### src/rtl/or_8way.sv
// or_8way: WIDTH-input OR gate plus registered y, lowest-set-bit index and popcount.
// Latency: y is combinational (0 cycles); y_q/idx_q/cnt_q(/sticky_q) lag a by 1 cycle.
// Backpressure: none; a is sampled unconditionally on every rising clk edge.
//
// Ports:
//   clk      in   1      rising-edge clock for all registered outputs
//   rst      in   1      synchronous active-high reset (registered outputs only)
//   a        in   WIDTH  data inputs
//   y        out  1      combinational OR of a, independent of clk/rst
//   y_q      out  1      y registered
//   idx_q    out  IDXW   index of lowest set bit of a, registered (0 when a==0)
//   cnt_q    out  CNTW   number of set bits of a, registered
//   clr      in   1      (OR8WAY_STICKY_EN only) clears sticky_q
//   sticky_q out  1      (OR8WAY_STICKY_EN only) set once any bit of a was seen high
//
// Build option: define OR8WAY_STICKY_EN to add the clr input and sticky_q output.

module or_8way #(
    parameter int WIDTH = 8,
    parameter int IDXW  = 3,
    parameter int CNTW  = 4
) (
    input  logic             clk,
    input  logic             rst,
    input  logic [WIDTH-1:0] a,
    output logic             y,
    output logic             y_q,
    output logic [IDXW-1:0]  idx_q,
`ifdef OR8WAY_STICKY_EN
    input  logic             clr,
    output logic             sticky_q,
`endif
    output logic [CNTW-1:0]  cnt_q
);

    logic            y_d;
    logic [IDXW-1:0] idx_d;
    logic [CNTW-1:0] cnt_d;

    // Plain gate path: no dependency on clk or rst so it can stand in for a
    // bare OR gate.
    assign y   = |a;
    assign y_d = |a;

    // Scan from the top bit down so the last hit written is the lowest set
    // bit; an all-zero vector leaves the default of 0.
    always_comb begin
        idx_d = '0;
        for (int i = WIDTH - 1; i >= 0; i--) begin
            if (a[i]) begin
                idx_d = IDXW'(i);
            end
        end
    end

    // Popcount; CNTW is sized to hold WIDTH itself (all ones).
    always_comb begin
        cnt_d = '0;
        for (int i = 0; i < WIDTH; i++) begin
            cnt_d = cnt_d + CNTW'(a[i]);
        end
    end

    always_ff @(posedge clk) begin
        if (rst) begin
            y_q   <= 1'b0;
            idx_q <= '0;
            cnt_q <= '0;
        end else begin
            y_q   <= y_d;
            idx_q <= idx_d;
            cnt_q <= cnt_d;
        end
    end

`ifdef OR8WAY_STICKY_EN
    logic sticky_d;

    // Clear wins over a simultaneous set; reset wins over both.
    always_comb begin
        sticky_d = sticky_q | y_d;
        if (clr) begin
            sticky_d = 1'b0;
        end
    end

    always_ff @(posedge clk) begin
        if (rst) begin
            sticky_q <= 1'b0;
        end else begin
            sticky_q <= sticky_d;
        end
    end
`endif

endmodule

### config.mk
export PLATFORM = ihp-sg13g2
export DESIGN_NAME = or_8way
export DESIGN_NICKNAME = d
export VERILOG_FILES = /design/src/rtl/or_8way.sv
export SDC_FILE = /design/constraint.sdc
export NUM_CORES = 1
export LEC_CHECK = 0
export BUFFER_PORTS_ARGS = -buffer_cell sg13g2_buf_2
export CORE_AREA = 18 18 81 84
export DETAILED_ROUTE_END_ITERATION = 10
export DIE_AREA = 0 0 99 102
export GPL_TIMING_DRIVEN = 0
export PLACE_DENSITY = 0.53
export SYNTH_ARGS = -nofsm -noshare
export SYNTH_HDL_FRONTEND = slang
export SYNTH_SLANG_ARGS = --single-unit
export TNS_END_PERCENT = 10
### constraint.sdc
create_clock -name clk -period 1.2 [get_ports clk]
set_input_delay 0.06 -clock clk [delete_from_list [all_inputs] [get_ports clk]]
set_output_delay 0.06 -clock clk [all_outputs]
set_load 0.01 [all_outputs]
After elaboration in Yosys (flattened, before gate mapping)
Index checks and enable logic that the tools add are counted.
{ "classes": {"eq_ne": 0, "n_lt_le_gt_ge": 0, "bitwise": 0, "n_reduce_logical": 4, "n_div": 0, "n_mux": 7, "n_shift": 0, "n_addsub": 7, "mul": 0} }
{ "op_table": {"columns": ["operator", "n"], "rows": [
  ["$add A4 B1 Y4", 4],
  ["$mux W3", 4],
  ["$reduce_or A8 Y1", 1],
  ["$reduce_or A5 Y1", 1],
  ["$add A3 B1 Y4", 1],
  ["$mux W2", 2],
  ["$add A2 B1 Y3", 1],
  ["$reduce_or A3 Y1", 1],
  ["$add A1 B1 Y2", 1],
  ["$reduce_or A2 Y1", 1],
  ["$mux W1", 1]
]} }
{ "totals": {"latchBits": 0, "memories": 0, "ramBits": 0, "register_bits": 8, "out_inout_bits": 9, "rom_bits": 0} }

Longest topological paths before layout
Gate-level depths: netlist (run 1).
{ "logic_depth": {"depth_word": 7, "depth_mapped": 8, "depth_no_buf": 7} }

Worst setup path before layout (run 1)
OpenSTA, ideal clock, no wires.
{ "synth_path": {"path_kind": "input-to-reg", "start": "in a[1]", "end": "reg cnt_q[1]", "arrival_time_ns": 0.989, "n_path_buf": 1, "stages": 8, "setup_slack_ns": 0.090, "setup_time_ns": 0.121, "cell_sequence": "buf_8 xnor2_1 xnor2_1 xnor2_1 and4_1 nor4_2 xnor2_1 nor2_1"} }
{ "synth_between": {"elab_chain_len": 7} }
{ "synth_rtl": {"columns": ["item", "line_no", "text"], "rows": [
  ["start, declared", "25", "input logic [WIDTH-1:0] a,"],
  ["$add A1 B1 Y2", "60", "cnt_d = cnt_d + CNTW'(a[i]);"],
  ["$add A2 B1 Y3", "60", null],
  ["$add A3 B1 Y4", "60", null],
  ["$add A4 B1 Y4 (4 in a row)", "60", null],
  ["end signal, assigned", "72", "cnt_q <= cnt_d;"],
  ["end, declared", "33", "output logic [CNTW-1:0] cnt_q"]
]} }
Every way passes these cells.
A chain may end at the register's enable or synchronous reset.

Worst setup path after layout (run 1)
{ "layout_path": {"start": "in a[3]", "end": "reg cnt_q[1]"} }
{ "layout_between": {"elab_chain_len": 5} }
{ "layout_rtl": {"columns": ["item", "line_no"], "rows": [
  ["$add A3 B1 Y4", "60"],
  ["$add A4 B1 Y4 (4 in a row)", "60"]
]} }
Every way passes these cells.

==> results of run 1 <==
==> layer usage <==
metal,vias up,track usage [%]
Metal1,392,-
Metal2,299,10.2
Metal3,19,4.87
Metal4,0,0
Metal5,-,0
==> cells by family (layout without fill, tap and decap cells) <==
logic type | after synthesis | in the layout | synth area share (%)
and+or+nand+nor | 40 | 40 | 30.7
AOI/OAI and AO/OA | 22 | 22 | 17.3
buffers and inverters | 13 | 42 | 11.1
xor gates and xnor gates | 8 | 8 | 9.22
DFF | 8 | 8 | 31.1
other | 1 | 8 | 0.576
==> power by group through the flow <==
stage | Combinational [mW] | Sequential, mW | Clock (mW)
finish | 0.201 | 0.391 | 0.101
global route | 0.224 | 0.390 | 0.120
CTS | 0.193 | 0.390 | 0.105
detailed placement | 0.177 | 0.395 | 0
global placement | 0.169 | 0.395 | 0
floorplan | 0.118 | 0.401 | 0
==> synth_stat cells, drive strengths merged <==
library cell,number,area share (%)
a21o,1,1.0
a21oi,7,5.0
a221oi,2,2.3
a22oi,2,1.7
and2,3,2.2
and3,2,2.0
and4,1,1.2
buf,7,8.5
dfrbpq,8,31
inv,6,2.6
nand2,5,2.9
nand3,3,2.2
nand3b,1,1.0
nor2,9,5.2
nor2b,1,0.72
nor3,7,5.0
nor4,5,6.1
o21ai,10,7.2
or2,3,2.3
tiehi,1,0.58
xnor2,7,8.1
xor2,1,1.2
==> registers in the layout, summed over array words and instances, names as in the netlist <==
name,flops
cnt_q,4
idx_q,3
y_q,1
==> stage by stage <==
step                      hold slack, ns  instance area (sq um)  setup TNS, ns
after global routing              0.0161                   1590        -0.0246
after global placement             0.195                   1440         -0.132
final                             0.0259                   1590              0
after CTS                         0.0244                   1550              0
after floorplan                    0.113                   1310              0
after detailed placement           0.184                   1480         -0.580
==> worst max path at each step <==
stage,from,to,slack [ns]
finish,a[3],cnt_q[1]$_SDFF_PP0_,0.08
global route,a[3],cnt_q[1]$_SDFF_PP0_,-0.02
CTS,a[6],cnt_q[2]$_SDFF_PP0_,0.02
detailed placement,a[3],cnt_q[1]$_SDFF_PP0_,-0.23
global placement,a[6],cnt_q[2]$_SDFF_PP0_,-0.12
floorplan,a[1],cnt_q[1]$_SDFF_PP0_,0.09
==> what timing repair did <==
item / in CTS / in global routing
endpoints found under the setup margin: 2 / 2
setup buffers: 3 / 3
resized for setup: 2 / 6
pin swaps: 3 / 8
==> worst max-delay path: stages <==
cell     delay [ns]
buf_16         0.05
buf_2          0.11
xnor2_1        0.14
xnor2_1        0.14
xnor2_1        0.18
buf_2          0.13
nor3_1         0.05
nor4_2         0.14
xnor2_1        0.11
nor2_1         0.04
==> cell type report <==
type	count	area (sq um)
Multi-Input combinational cell	70	735
Buffer	7	107
Tie cell	8	58.1
Clock buffer	3	27.2
Sequential cell	8	392
Timing Repair Buffer	26	236
Inverter	6	32.7
Fill cell	284	2420
==> metrics.md, run 1 <==
| Metric | Value |
|---|---|
| Status | `finished, final reports clean` |
| Req. time, crit path | `1.24 ns` |
| Worst Setup Start Kind | `input pin` |
| # Taps | `0` |
| Num ports | `19` |
| Yosys cell types | `27` |
| Hpwl dp | `around 2000 um` |
| Worst-margin pin slew | `approximately 0.20 ns` |
| Most frequent cells in the layout | `buf_2 (22), buf_1 (10), o21ai_1 (10), nor2_1 (9)` |
| Vias in the first global route | `671` |
| Drt total wl | `2570 um` |
| TritonCTS sink count | `8` |
| Internal power | `approximately 530 uW` |
| Starting Density | `31.4%` |
| Fin. max-slew vios | `0` |
| Routed vias | `710` |
| Slew headroom | `91.9%` |
| Crit path max fanout | `8` |
| Ant. Diodes | `0` |
| Final critical-path required period | `1.12 ns` |
| FP Rows | `17` |
| Total gr overflow | `0` |
| Max-fanout violation count | `0` |
| Reg clk slew, reported paths | `0.04 ns` |
| Arrival time worst endpoint | `roughly 1.2 ns` |
| Hold path depth | `2` |
| Total Routing Usage GR | `3.63%` |
| Max clock buf depth | `2` |
| Chip Height | `between 100 and 150 um` |
| DRC viols | `0` |
| Sequential area share after synthesis | `31.1%` |
| Lkg Pwr | `roughly 150 nW` |
| RSZ-0062 raised after global routing | `yes` |
| IO buf count | `14` |
| First-pass GRT wire length | `4110 um` |
| WL/cell | `roughly 20 um` |
| Metal3 wire length | `990 um` |
| Hold buffer count at CTS | `0` |
| DP Cell Count | `119` |
| Number of nets in the layout | `140` |
| Sw Pwr | `159 uW` |
| DRT iter0 DRCs | `42` |
| Initial antenna violation count | `0` |
| CP endpoint kind | `register` |
| Switching Fraction | `23.0%` |
| DRT Metal2 WL | `1500 um` |
| Final hold violation count | `0` |
| Final ANT Viol Nets | `0` |
| Synth Cell Area | `~1300 sq um` |
| Syn avg cell area | `13.7 sq um` |
| Final setup fails | `0` |
| Core Footprint | `between 4000 and 5000 sq um` |
| Achievable Freq | `0.895 GHz` |
| Die footprint | `10,100 sq um` |
| Maximum vdd drop | `1.88 mV` |
| Chip width | `99 um` |
| Clock share of power | `14.6%` |
| Vias per cell | `5.55` |
| Seq pwr share | `56.3%` |
| Core Util, Final | `about two fifths` |
| Period utilization | `93.1%` |
| CTS tree | `done` |
| Synth warn | `1` |
| First drt pass iteration count | `4` |
| Worst Hold End | `idx_q[2]$_SDFF_PP0_` |
| Fin worst setup slack | `0.0832 ns` |
| Hold wc startpoint | `a[3]` |
| Pre-CTS WS | `-0.229 ns` |
| Post-synthesis sequential element count | `8` |
| Total CTS buffers | `3` |
| Comb pwr share | `29.0%` |
| Htree depth | `1` |
| Pwr dens | `437 nW/um^2` |
| RePlAce Congestion | `~0.46` |
| Path type of the worst setup path | `input pin to register` |
| Non-Filler Instances | `128` |
| Path category of the worst min-delay check | `input pin to register` |
| Cells after Synth | `92` |
| Commonest non-fill, non-tap cell in the layout | `buf_2` |
| Power Total | `693 uW` |
| P&R area growth vs syn | `26.1%` |
| Clock root buffer | `buf_2` |
| Top Metal Used | `Metal4` |
| Share of cells above drive strength 1 | `24.2%` |
| Max_cap viols | `0` |
| Metal4 Wirelength | `approximately 79 um` |
| Largest net degree at the start of global routing | `9` |
(Power assumes the default switching activity.)
==> run 2: changes to the inputs <==
--- a/config.mk
+++ b/config.mk
@@ -10,7 +10,7 @@
 export DETAILED_ROUTE_END_ITERATION = 10
 export DIE_AREA = 0 0 99 102
 export GPL_TIMING_DRIVEN = 0
-export PLACE_DENSITY = 0.53
+export PLACE_DENSITY = 0.55
 export SYNTH_ARGS = -nofsm -noshare
 export SYNTH_HDL_FRONTEND = slang
 export SYNTH_SLANG_ARGS = --single-unit
==> constraint.sdc (replaced) <==
create_clock -name clk -period 1 [get_ports clk]
set_input_delay 0.05 -clock clk [delete_from_list [all_inputs] [get_ports clk]]
set_output_delay 0.05 -clock clk [all_outputs]
set_load 0.01 [all_outputs]
==> metrics.md, run 2 (synthesis results as in run 1) <==
| Metric | Value |
|---|---|
| Status | `finished, violations left (was finished, final reports clean)` |
| Failing checks | `negative setup slack` |
| Worst Setup Start Kind | `input pin (unchanged)` |
| Chip width | `99 um (unchanged)` |
| CP endpoint kind | `register (unchanged)` |
| Largest net degree at the start of global routing | `9 (unchanged)` |
| Core Footprint | `4010 sq um (unchanged)` |
| Total Routing Usage GR | `3.91% (was 3.63%)` |
| Achievable Freq | `0.943 GHz` |
| Slowest-stage cell, CP | `xnor2_1 (unchanged)` |
| DRC viols | `0 (unchanged)` |
| Final hold violation count | `0 (unchanged)` |
| Total CTS buffers | `3 (unchanged)` |
| First drt pass iteration count | `4 (unchanged)` |
| TritonCTS sink count | `8 (unchanged)` |
| First-pass GRT wire length | `4460 um (was 4110 um)` |
| Routed vias | `740 (was 710)` |
| Number of nets in the layout | `152 (was 140)` |
| RePlAce Congestion | `0.471 (was 0.455)` |
| Final setup fails | `2 (was 0)` |
| Commonest non-fill, non-tap cell in the layout | `buf_1 (was buf_2)` |
| Crit path max fanout | `8 (unchanged)` |
| Largest registers | `cnt_q: 4 flops, idx_q: 3 flops, y_q: 1 flops (unchanged)` |
| Path type of the worst setup path | `input pin to register (unchanged)` |
| Max stage delay on crit path | `0.13 ns (was 0.18 ns)` |
| Path category of the worst min-delay check | `input pin to register (unchanged)` |
| Ant. Diodes | `0 (unchanged)` |
| Starting Density | `31.4% (unchanged)` |
| Hold wc startpoint | `a[3] (unchanged)` |
| IO buf count | `14 (unchanged)` |
| Vias per cell | `5.29 (was 5.55)` |
| P&R area growth vs syn | `42.8% (was 26.1%)` |
| DRT Metal2 WL | `1650 um (was 1500 um)` |
| Pwr dens | `488 nW/um^2 (was 437 nW/um^2)` |
| Most frequent cells in the layout | `buf_1 (21), buf_2 (17), o21ai_1 (10), nor2_1 (9) (was buf_2 (22), buf_1 (10), o21ai_1 (10), nor2_1 (9))` |
| Design Area, Final | `1800 sq um (was 1590 sq um)` |
| Hold buffer count at CTS | `0 (unchanged)` |
| Final ANT Viol Nets | `0 (unchanged)` |
| Largest Register | `cnt_q (unchanged)` |
| Worst Setup SP | `a[3] (unchanged)` |
| Period utilization | `106%` |
| Slew headroom | `90.7% (was 91.9%)` |
| Max_cap viols | `0 (unchanged)` |
| Top Metal Used | `Metal4 (unchanged)` |
| Final critical-path required period | `~1.1 ns` |
| Lkg Pwr | `146 nW (was 154 nW)` |
| Maximum vdd drop | `1.31 mV (was 1.88 mV)` |
| Pre-CTS WS | `-0.401 ns (was -0.229 ns)` |
| Hpwl dp | `1970 um (was 2040 um)` |
| Num ports | `19 (unchanged)` |
| Hold WS | `0.0262 ns (was 0.0259 ns)` |
| Dpl cell area | `1480 sq um (unchanged)` |
| Worst path cell trace | `buf_16 > buf_16 > xnor2_1 > xnor2_1 > xnor2_1 > buf_2 > buf_1 > o21ai_1 > or2_1 > o21ai_1 > a21oi_1 (was buf_16 > buf_2 > xnor2_1 > xnor2_1 > xnor2_1 > buf_2 > nor3_1 > nor4_2 > xnor2_1 > nor2_1)` |
| Fin worst setup slack | `-0.0607 ns (was 0.0832 ns)` |
| Reg clk slew, reported paths | `0.04 ns (about the same)` |
| Top cell by count, worst path | `xnor2_1 (unchanged)` |
| RSZ-0062 raised after global routing | `yes (unchanged)` |
| FP Rows | `17 (unchanged)` |
| Metal4 Wirelength | `36 um (was 79 um)` |
| Largest register FFs | `4 (unchanged)` |
| Clock root buffer | `buf_2 (unchanged)` |
| Arrival time worst endpoint | `1.09 ns (was 1.15 ns)` |
| Sum of negative setup slack | `-0.0627 ns (was 0 ns)` |
| Die footprint | `10,100 sq um (unchanged)` |
| Req. time, crit path | `1.03 ns (was 1.24 ns)` |
| Max clock buf depth | `2 (unchanged)` |
| Initial antenna violation count | `0 (unchanged)` |
| Total gr overflow | `0 (unchanged)` |
| WL/cell | `19.8 um (was 20.0 um)` |
| Htree depth | `1 (unchanged)` |
| CTS tree | `done (unchanged)` |
| Worst-margin pin slew | `0.233 ns (was 0.203 ns)` |
| Drt total wl | `2770 um (was 2570 um)` |
| # Taps | `0 (unchanged)` |
| Max-fanout violation count | `0 (unchanged)` |
| Fin. max-slew vios | `0 (unchanged)` |
| Share of cells above drive strength 1 | `24.3% (was 24.2%)` |
| Vias in the first global route | `741 (was 671)` |
| DRT iter0 DRCs | `24 (was 42)` |
| Metal3 wire length | `1080 um (was 990 um)` |
| Chip Height | `102 um (unchanged)` |
| Power Total | `878 uW (was 693 uW)` |
run 2: changes by cell type in the layout (fill, tap and decap cells not counted), sizes merged:
cell  before  now
buf       36   48
run 2: final timing paths:
check / cells past startpoint / to / slack, ns
worst max-delay path: 11 / cnt_q[2]$_SDFF_PP0_ / -0.06
worst min-delay path: 2 / idx_q[2]$_SDFF_PP0_ / 0.03
run 2: worst max-delay path, delay by kind of cell:
family	cells	cell delay (ns)
and+or+nand+nor	1	0.12
xor gates and xnor gates	3	0.35
buffers and inverters	4	0.35
AOI/OAI and AO/OA	3	0.22
run 2: through the flow:
step	utilization (%)	cells
after detailed placement	36.9	119
after global routing	44.8	140
final	44.8	140
after CTS	42.7	135
after floorplan	-	99
after global placement	35.8	113
run 2: where the power goes:
group          internal, mW  switching (mW)  total, mW
Sequential            0.465         0.00322      0.469
Clock                0.0591          0.0606      0.120
Combinational         0.151           0.139      0.290
run 2: final cells by class:
class,instances,area (sq um)
fillers,266,2210
multi-input cells,70,748
repair buffers,40,434
flip-flops and latches,8,392
plain buffers,5,107
tie cells,8,58.1
inverters,6,32.7
clock buffers,3,27.2
run 2: what timing repair did:
| action | 4_1_cts | 5_1_grt |
|---|---|---|
| gates resized for setup | 17 | 7 |
| pin swaps | 12 | 12 |
| setup endpoints to repair | 3 | 3 |
| setup buffers | 15 | 7 |
| cloned | 0 | 0 |
run 2: layer usage:
metal | global-route usage [%] | vias to the layer above
Metal2 | 10.9 | 315
Metal4 | 0 | 0
Metal5 | 0 | -
Metal1 | - | 417
Metal3 | 5.35 | 8
==> run 3: changes to the inputs <==
--- a/config.mk
+++ b/config.mk
@@ -6,11 +6,13 @@
 export NUM_CORES = 1
 export LEC_CHECK = 0
 export BUFFER_PORTS_ARGS = -buffer_cell sg13g2_buf_2
+export CELL_PAD_IN_SITES_DETAIL_PLACEMENT = 1
+export CELL_PAD_IN_SITES_GLOBAL_PLACEMENT = 1
 export CORE_AREA = 18 18 81 84
 export DETAILED_ROUTE_END_ITERATION = 10
 export DIE_AREA = 0 0 99 102
 export GPL_TIMING_DRIVEN = 0
-export PLACE_DENSITY = 0.55
+export PLACE_DENSITY = 0.69
 export SYNTH_ARGS = -nofsm -noshare
 export SYNTH_HDL_FRONTEND = slang
 export SYNTH_SLANG_ARGS = --single-unit
==> metrics.md, run 3 (synthesis results as in run 1) <==
| Metric | Value |
|---|---|
| Pwr dens | `478 nW/um^2 (was 488 nW/um^2)` |
| Seq pwr share | `53.0% (was 53.4%)` |
| CP endpoint kind | `register (unchanged)` |
| Max-fanout violation count | `0 (unchanged)` |
| Failing checks | `negative setup slack (unchanged)` |
| Num ports | `19 (unchanged)` |
| Total gr overflow | `0 (unchanged)` |
| Htree depth | `1 (unchanged)` |
| Total CTS buffers | `3 (unchanged)` |
| Final setup fails | `1 (was 2)` |
| Crit path max fanout | `8 (unchanged)` |
| P&R area growth vs syn | `47.0% (was 42.8%)` |
| Req. time, crit path | `1.03 ns (about the same)` |
| Largest register FFs | `4 (unchanged)` |
| Pre-CTS WS | `-0.437 ns (was -0.401 ns)` |
| Initial antenna violation count | `0 (unchanged)` |
| DRT iter0 DRCs | `75 (was 24)` |
| Number of nets in the layout | `151 (was 152)` |
| Path category of the worst min-delay check | `input pin to register (unchanged)` |
| Share of cells above drive strength 1 | `23.7% (was 24.3%)` |
| Achievable Freq | `0.993 GHz (was 0.943 GHz)` |
| Path type of the worst setup path | `input pin to register (unchanged)` |
| # fillers | `307 (was 266)` |
| Largest net degree at the start of global routing | `9 (unchanged)` |
| Maximum vdd drop | `1.27 mV (was 1.31 mV)` |
| Slew headroom | `90.9% (was 90.7%)` |
| Max_cap viols | `0 (unchanged)` |
| Lkg Pwr | `132 nW (was 146 nW)` |
| Final critical-path required period | `1.01 ns (was 1.06 ns)` |
| Vias in the first global route | `776 (was 741)` |
| Commonest non-fill, non-tap cell in the layout | `buf_1 (unchanged)` |
| WL/cell | `21.7 um (was 19.8 um)` |
| Worst-margin pin slew | `0.229 ns (was 0.233 ns)` |
| Reg clk slew, reported paths | `0.04 ns (about the same)` |
| Chip width | `99 um (unchanged)` |
| Worst Setup Start Kind | `input pin (unchanged)` |
| # Taps | `0 (unchanged)` |
| Switching Fraction | `22.8% (was 23.1%)` |
| Die footprint | `10,100 sq um (unchanged)` |
| Comb pwr share | `33.5% (was 33.0%)` |
| IO buf count | `14 (unchanged)` |
| Largest registers | `cnt_q: 4 flops, idx_q: 3 flops, y_q: 1 flops (unchanged)` |
| Largest Register | `cnt_q (unchanged)` |
| Power Total | `884 uW (was 878 uW)` |
| Sw Pwr | `202 uW (was 203 uW)` |
| Clock root buffer | `buf_2 (unchanged)` |
| Chip Height | `102 um (unchanged)` |
| Fin worst setup slack | `-0.00754 ns (was -0.0607 ns)` |
| DRC viols | `0 (unchanged)` |
| First drt pass iteration count | `4 (unchanged)` |
| Most frequent cells in the layout | `buf_1 (20), buf_2 (16), o21ai_1 (10), nor2_1 (9) (was buf_1 (21), buf_2 (17), o21ai_1 (10), nor2_1 (9))` |
| Register area | `392 sq um (unchanged)` |
| Internal power | `682 uW (was 675 uW)` |
| RePlAce Congestion | `0.451 (was 0.471)` |
| CTS tree | `done (unchanged)` |
| Final hold violation count | `0 (unchanged)` |
| TritonCTS sink count | `8 (unchanged)` |
| Area of the multi-input gates | `740 sq um (was 748 sq um)` |
| Ant. Diodes | `0 (unchanged)` |
| Total Routing Usage GR | `4.41% (was 3.91%)` |
| Fin. max-slew vios | `0 (unchanged)` |
| Max clock buf depth | `2 (unchanged)` |
| Vias per cell | `5.71 (was 5.29)` |
| Drt total wl | `3020 um (was 2770 um)` |
| Hold buffer count at CTS | `0 (unchanged)` |
| Final ANT Viol Nets | `0 (unchanged)` |
| First-pass GRT wire length | `5010 um (was 4460 um)` |
| Arrival time worst endpoint | `1.03 ns (was 1.09 ns)` |
| FP Rows | `17 (unchanged)` |
| Period utilization | `101% (was 106%)` |
| Clock share of power | `13.5% (was 13.6%)` |
| Hpwl dp | `2200 um (was 1970 um)` |
| RSZ-0062 raised after global routing | `yes (unchanged)` |
| Routed vias | `793 (was 740)` |
| Status | `finished, violations left (unchanged)` |
| Starting Density | `31.4% (unchanged)` |
| Core Footprint | `4010 sq um (unchanged)` |
[run 3: cell types whose count changed in the layout (fill, tap and decap cells not counted), sizes merged]
| cell | change |
|---|---|
| buf | -1 |
[run 3: metal layers]
metal | up-vias | share of wire [%] | GRT usage (%) | wire length [um]
Metal2 | 354 | 59 | 12.9 | 1780
Metal5 | - | 0 | 0 | 0
Metal4 | 0 | 3.8 | 0 | 115
Metal3 | 22 | 37 | 5.54 | 1130
Metal1 | 417 | - | - | -
[run 3: critical path, stage by stage]
cell and delay [ns]:
buf_4 0.08, buf_8 0.08, buf_8 0.07, nand3_1 0.07, a221oi_1 0.17, nor2b_1 0.08
nor4_2 0.17, a22oi_1 0.11, and2_1 0.09, a21oi_1 0.07
[run 3: power groups by stage]
stage	logic, mW	registers (mW)	clock network (mW)
floorplan	0.141	0.481	0
global placement	0.204	0.474	0
detailed placement	0.215	0.474	0
CTS	0.290	0.469	0.121
global route	0.328	0.470	0.136
finish	0.296	0.469	0.119
[run 3: metrics by stage]
| step | hold slack [ns] | instance area (sq um) | util, % | setup TNS (ns) | cells |
|---|---|---|---|---|---|
| 2_1_floorplan | 0.103 | 1310 | - | -0.115 | 99 |
| 3_3_place_gp | 0.183 | 1440 | 35.8 | -0.618 | 113 |
| 3_5_place_dp | 0.172 | 1480 | 36.9 | -1.33 | 119 |
| 4_1_cts | 0.0483 | 1840 | 46.0 | -0.0155 | 139 |
| 5_1_grt | 0.0415 | 1850 | 46.2 | -0.181 | 139 |
| 6_report | 0.0477 | 1850 | 46.2 | -0.00754 | 139 |
[run 3: final timing paths]
| path | from | to | slack [ns] | cells after the start |
|---|---|---|---|---|
| max | a[2] | cnt_q[2]$_SDFF_PP0_ | -0.008 | 10 |
| min | rst | cnt_q[2]$_SDFF_PP0_ | 0.05 | 2 |
[run 3: what timing repair did]
action	CTS	global route
resized for setup	26	3
setup endpoints to repair	4	4
setup buffers	17	1
pin swaps	16	5
[run 3: layout make-up]
| class | count | share of cell area [%] |
|---|---|---|
| Inverter | 6 | 1.76 |
| Tie cell | 8 | 3.14 |
| Clock buffer | 3 | 1.47 |
| Multi-Input combinational cell | 70 | 40.0 |
| Sequential cell | 8 | 21.2 |
| Timing Repair Buffer | 37 | 22.9 |
| Buffer | 7 | 9.51 |
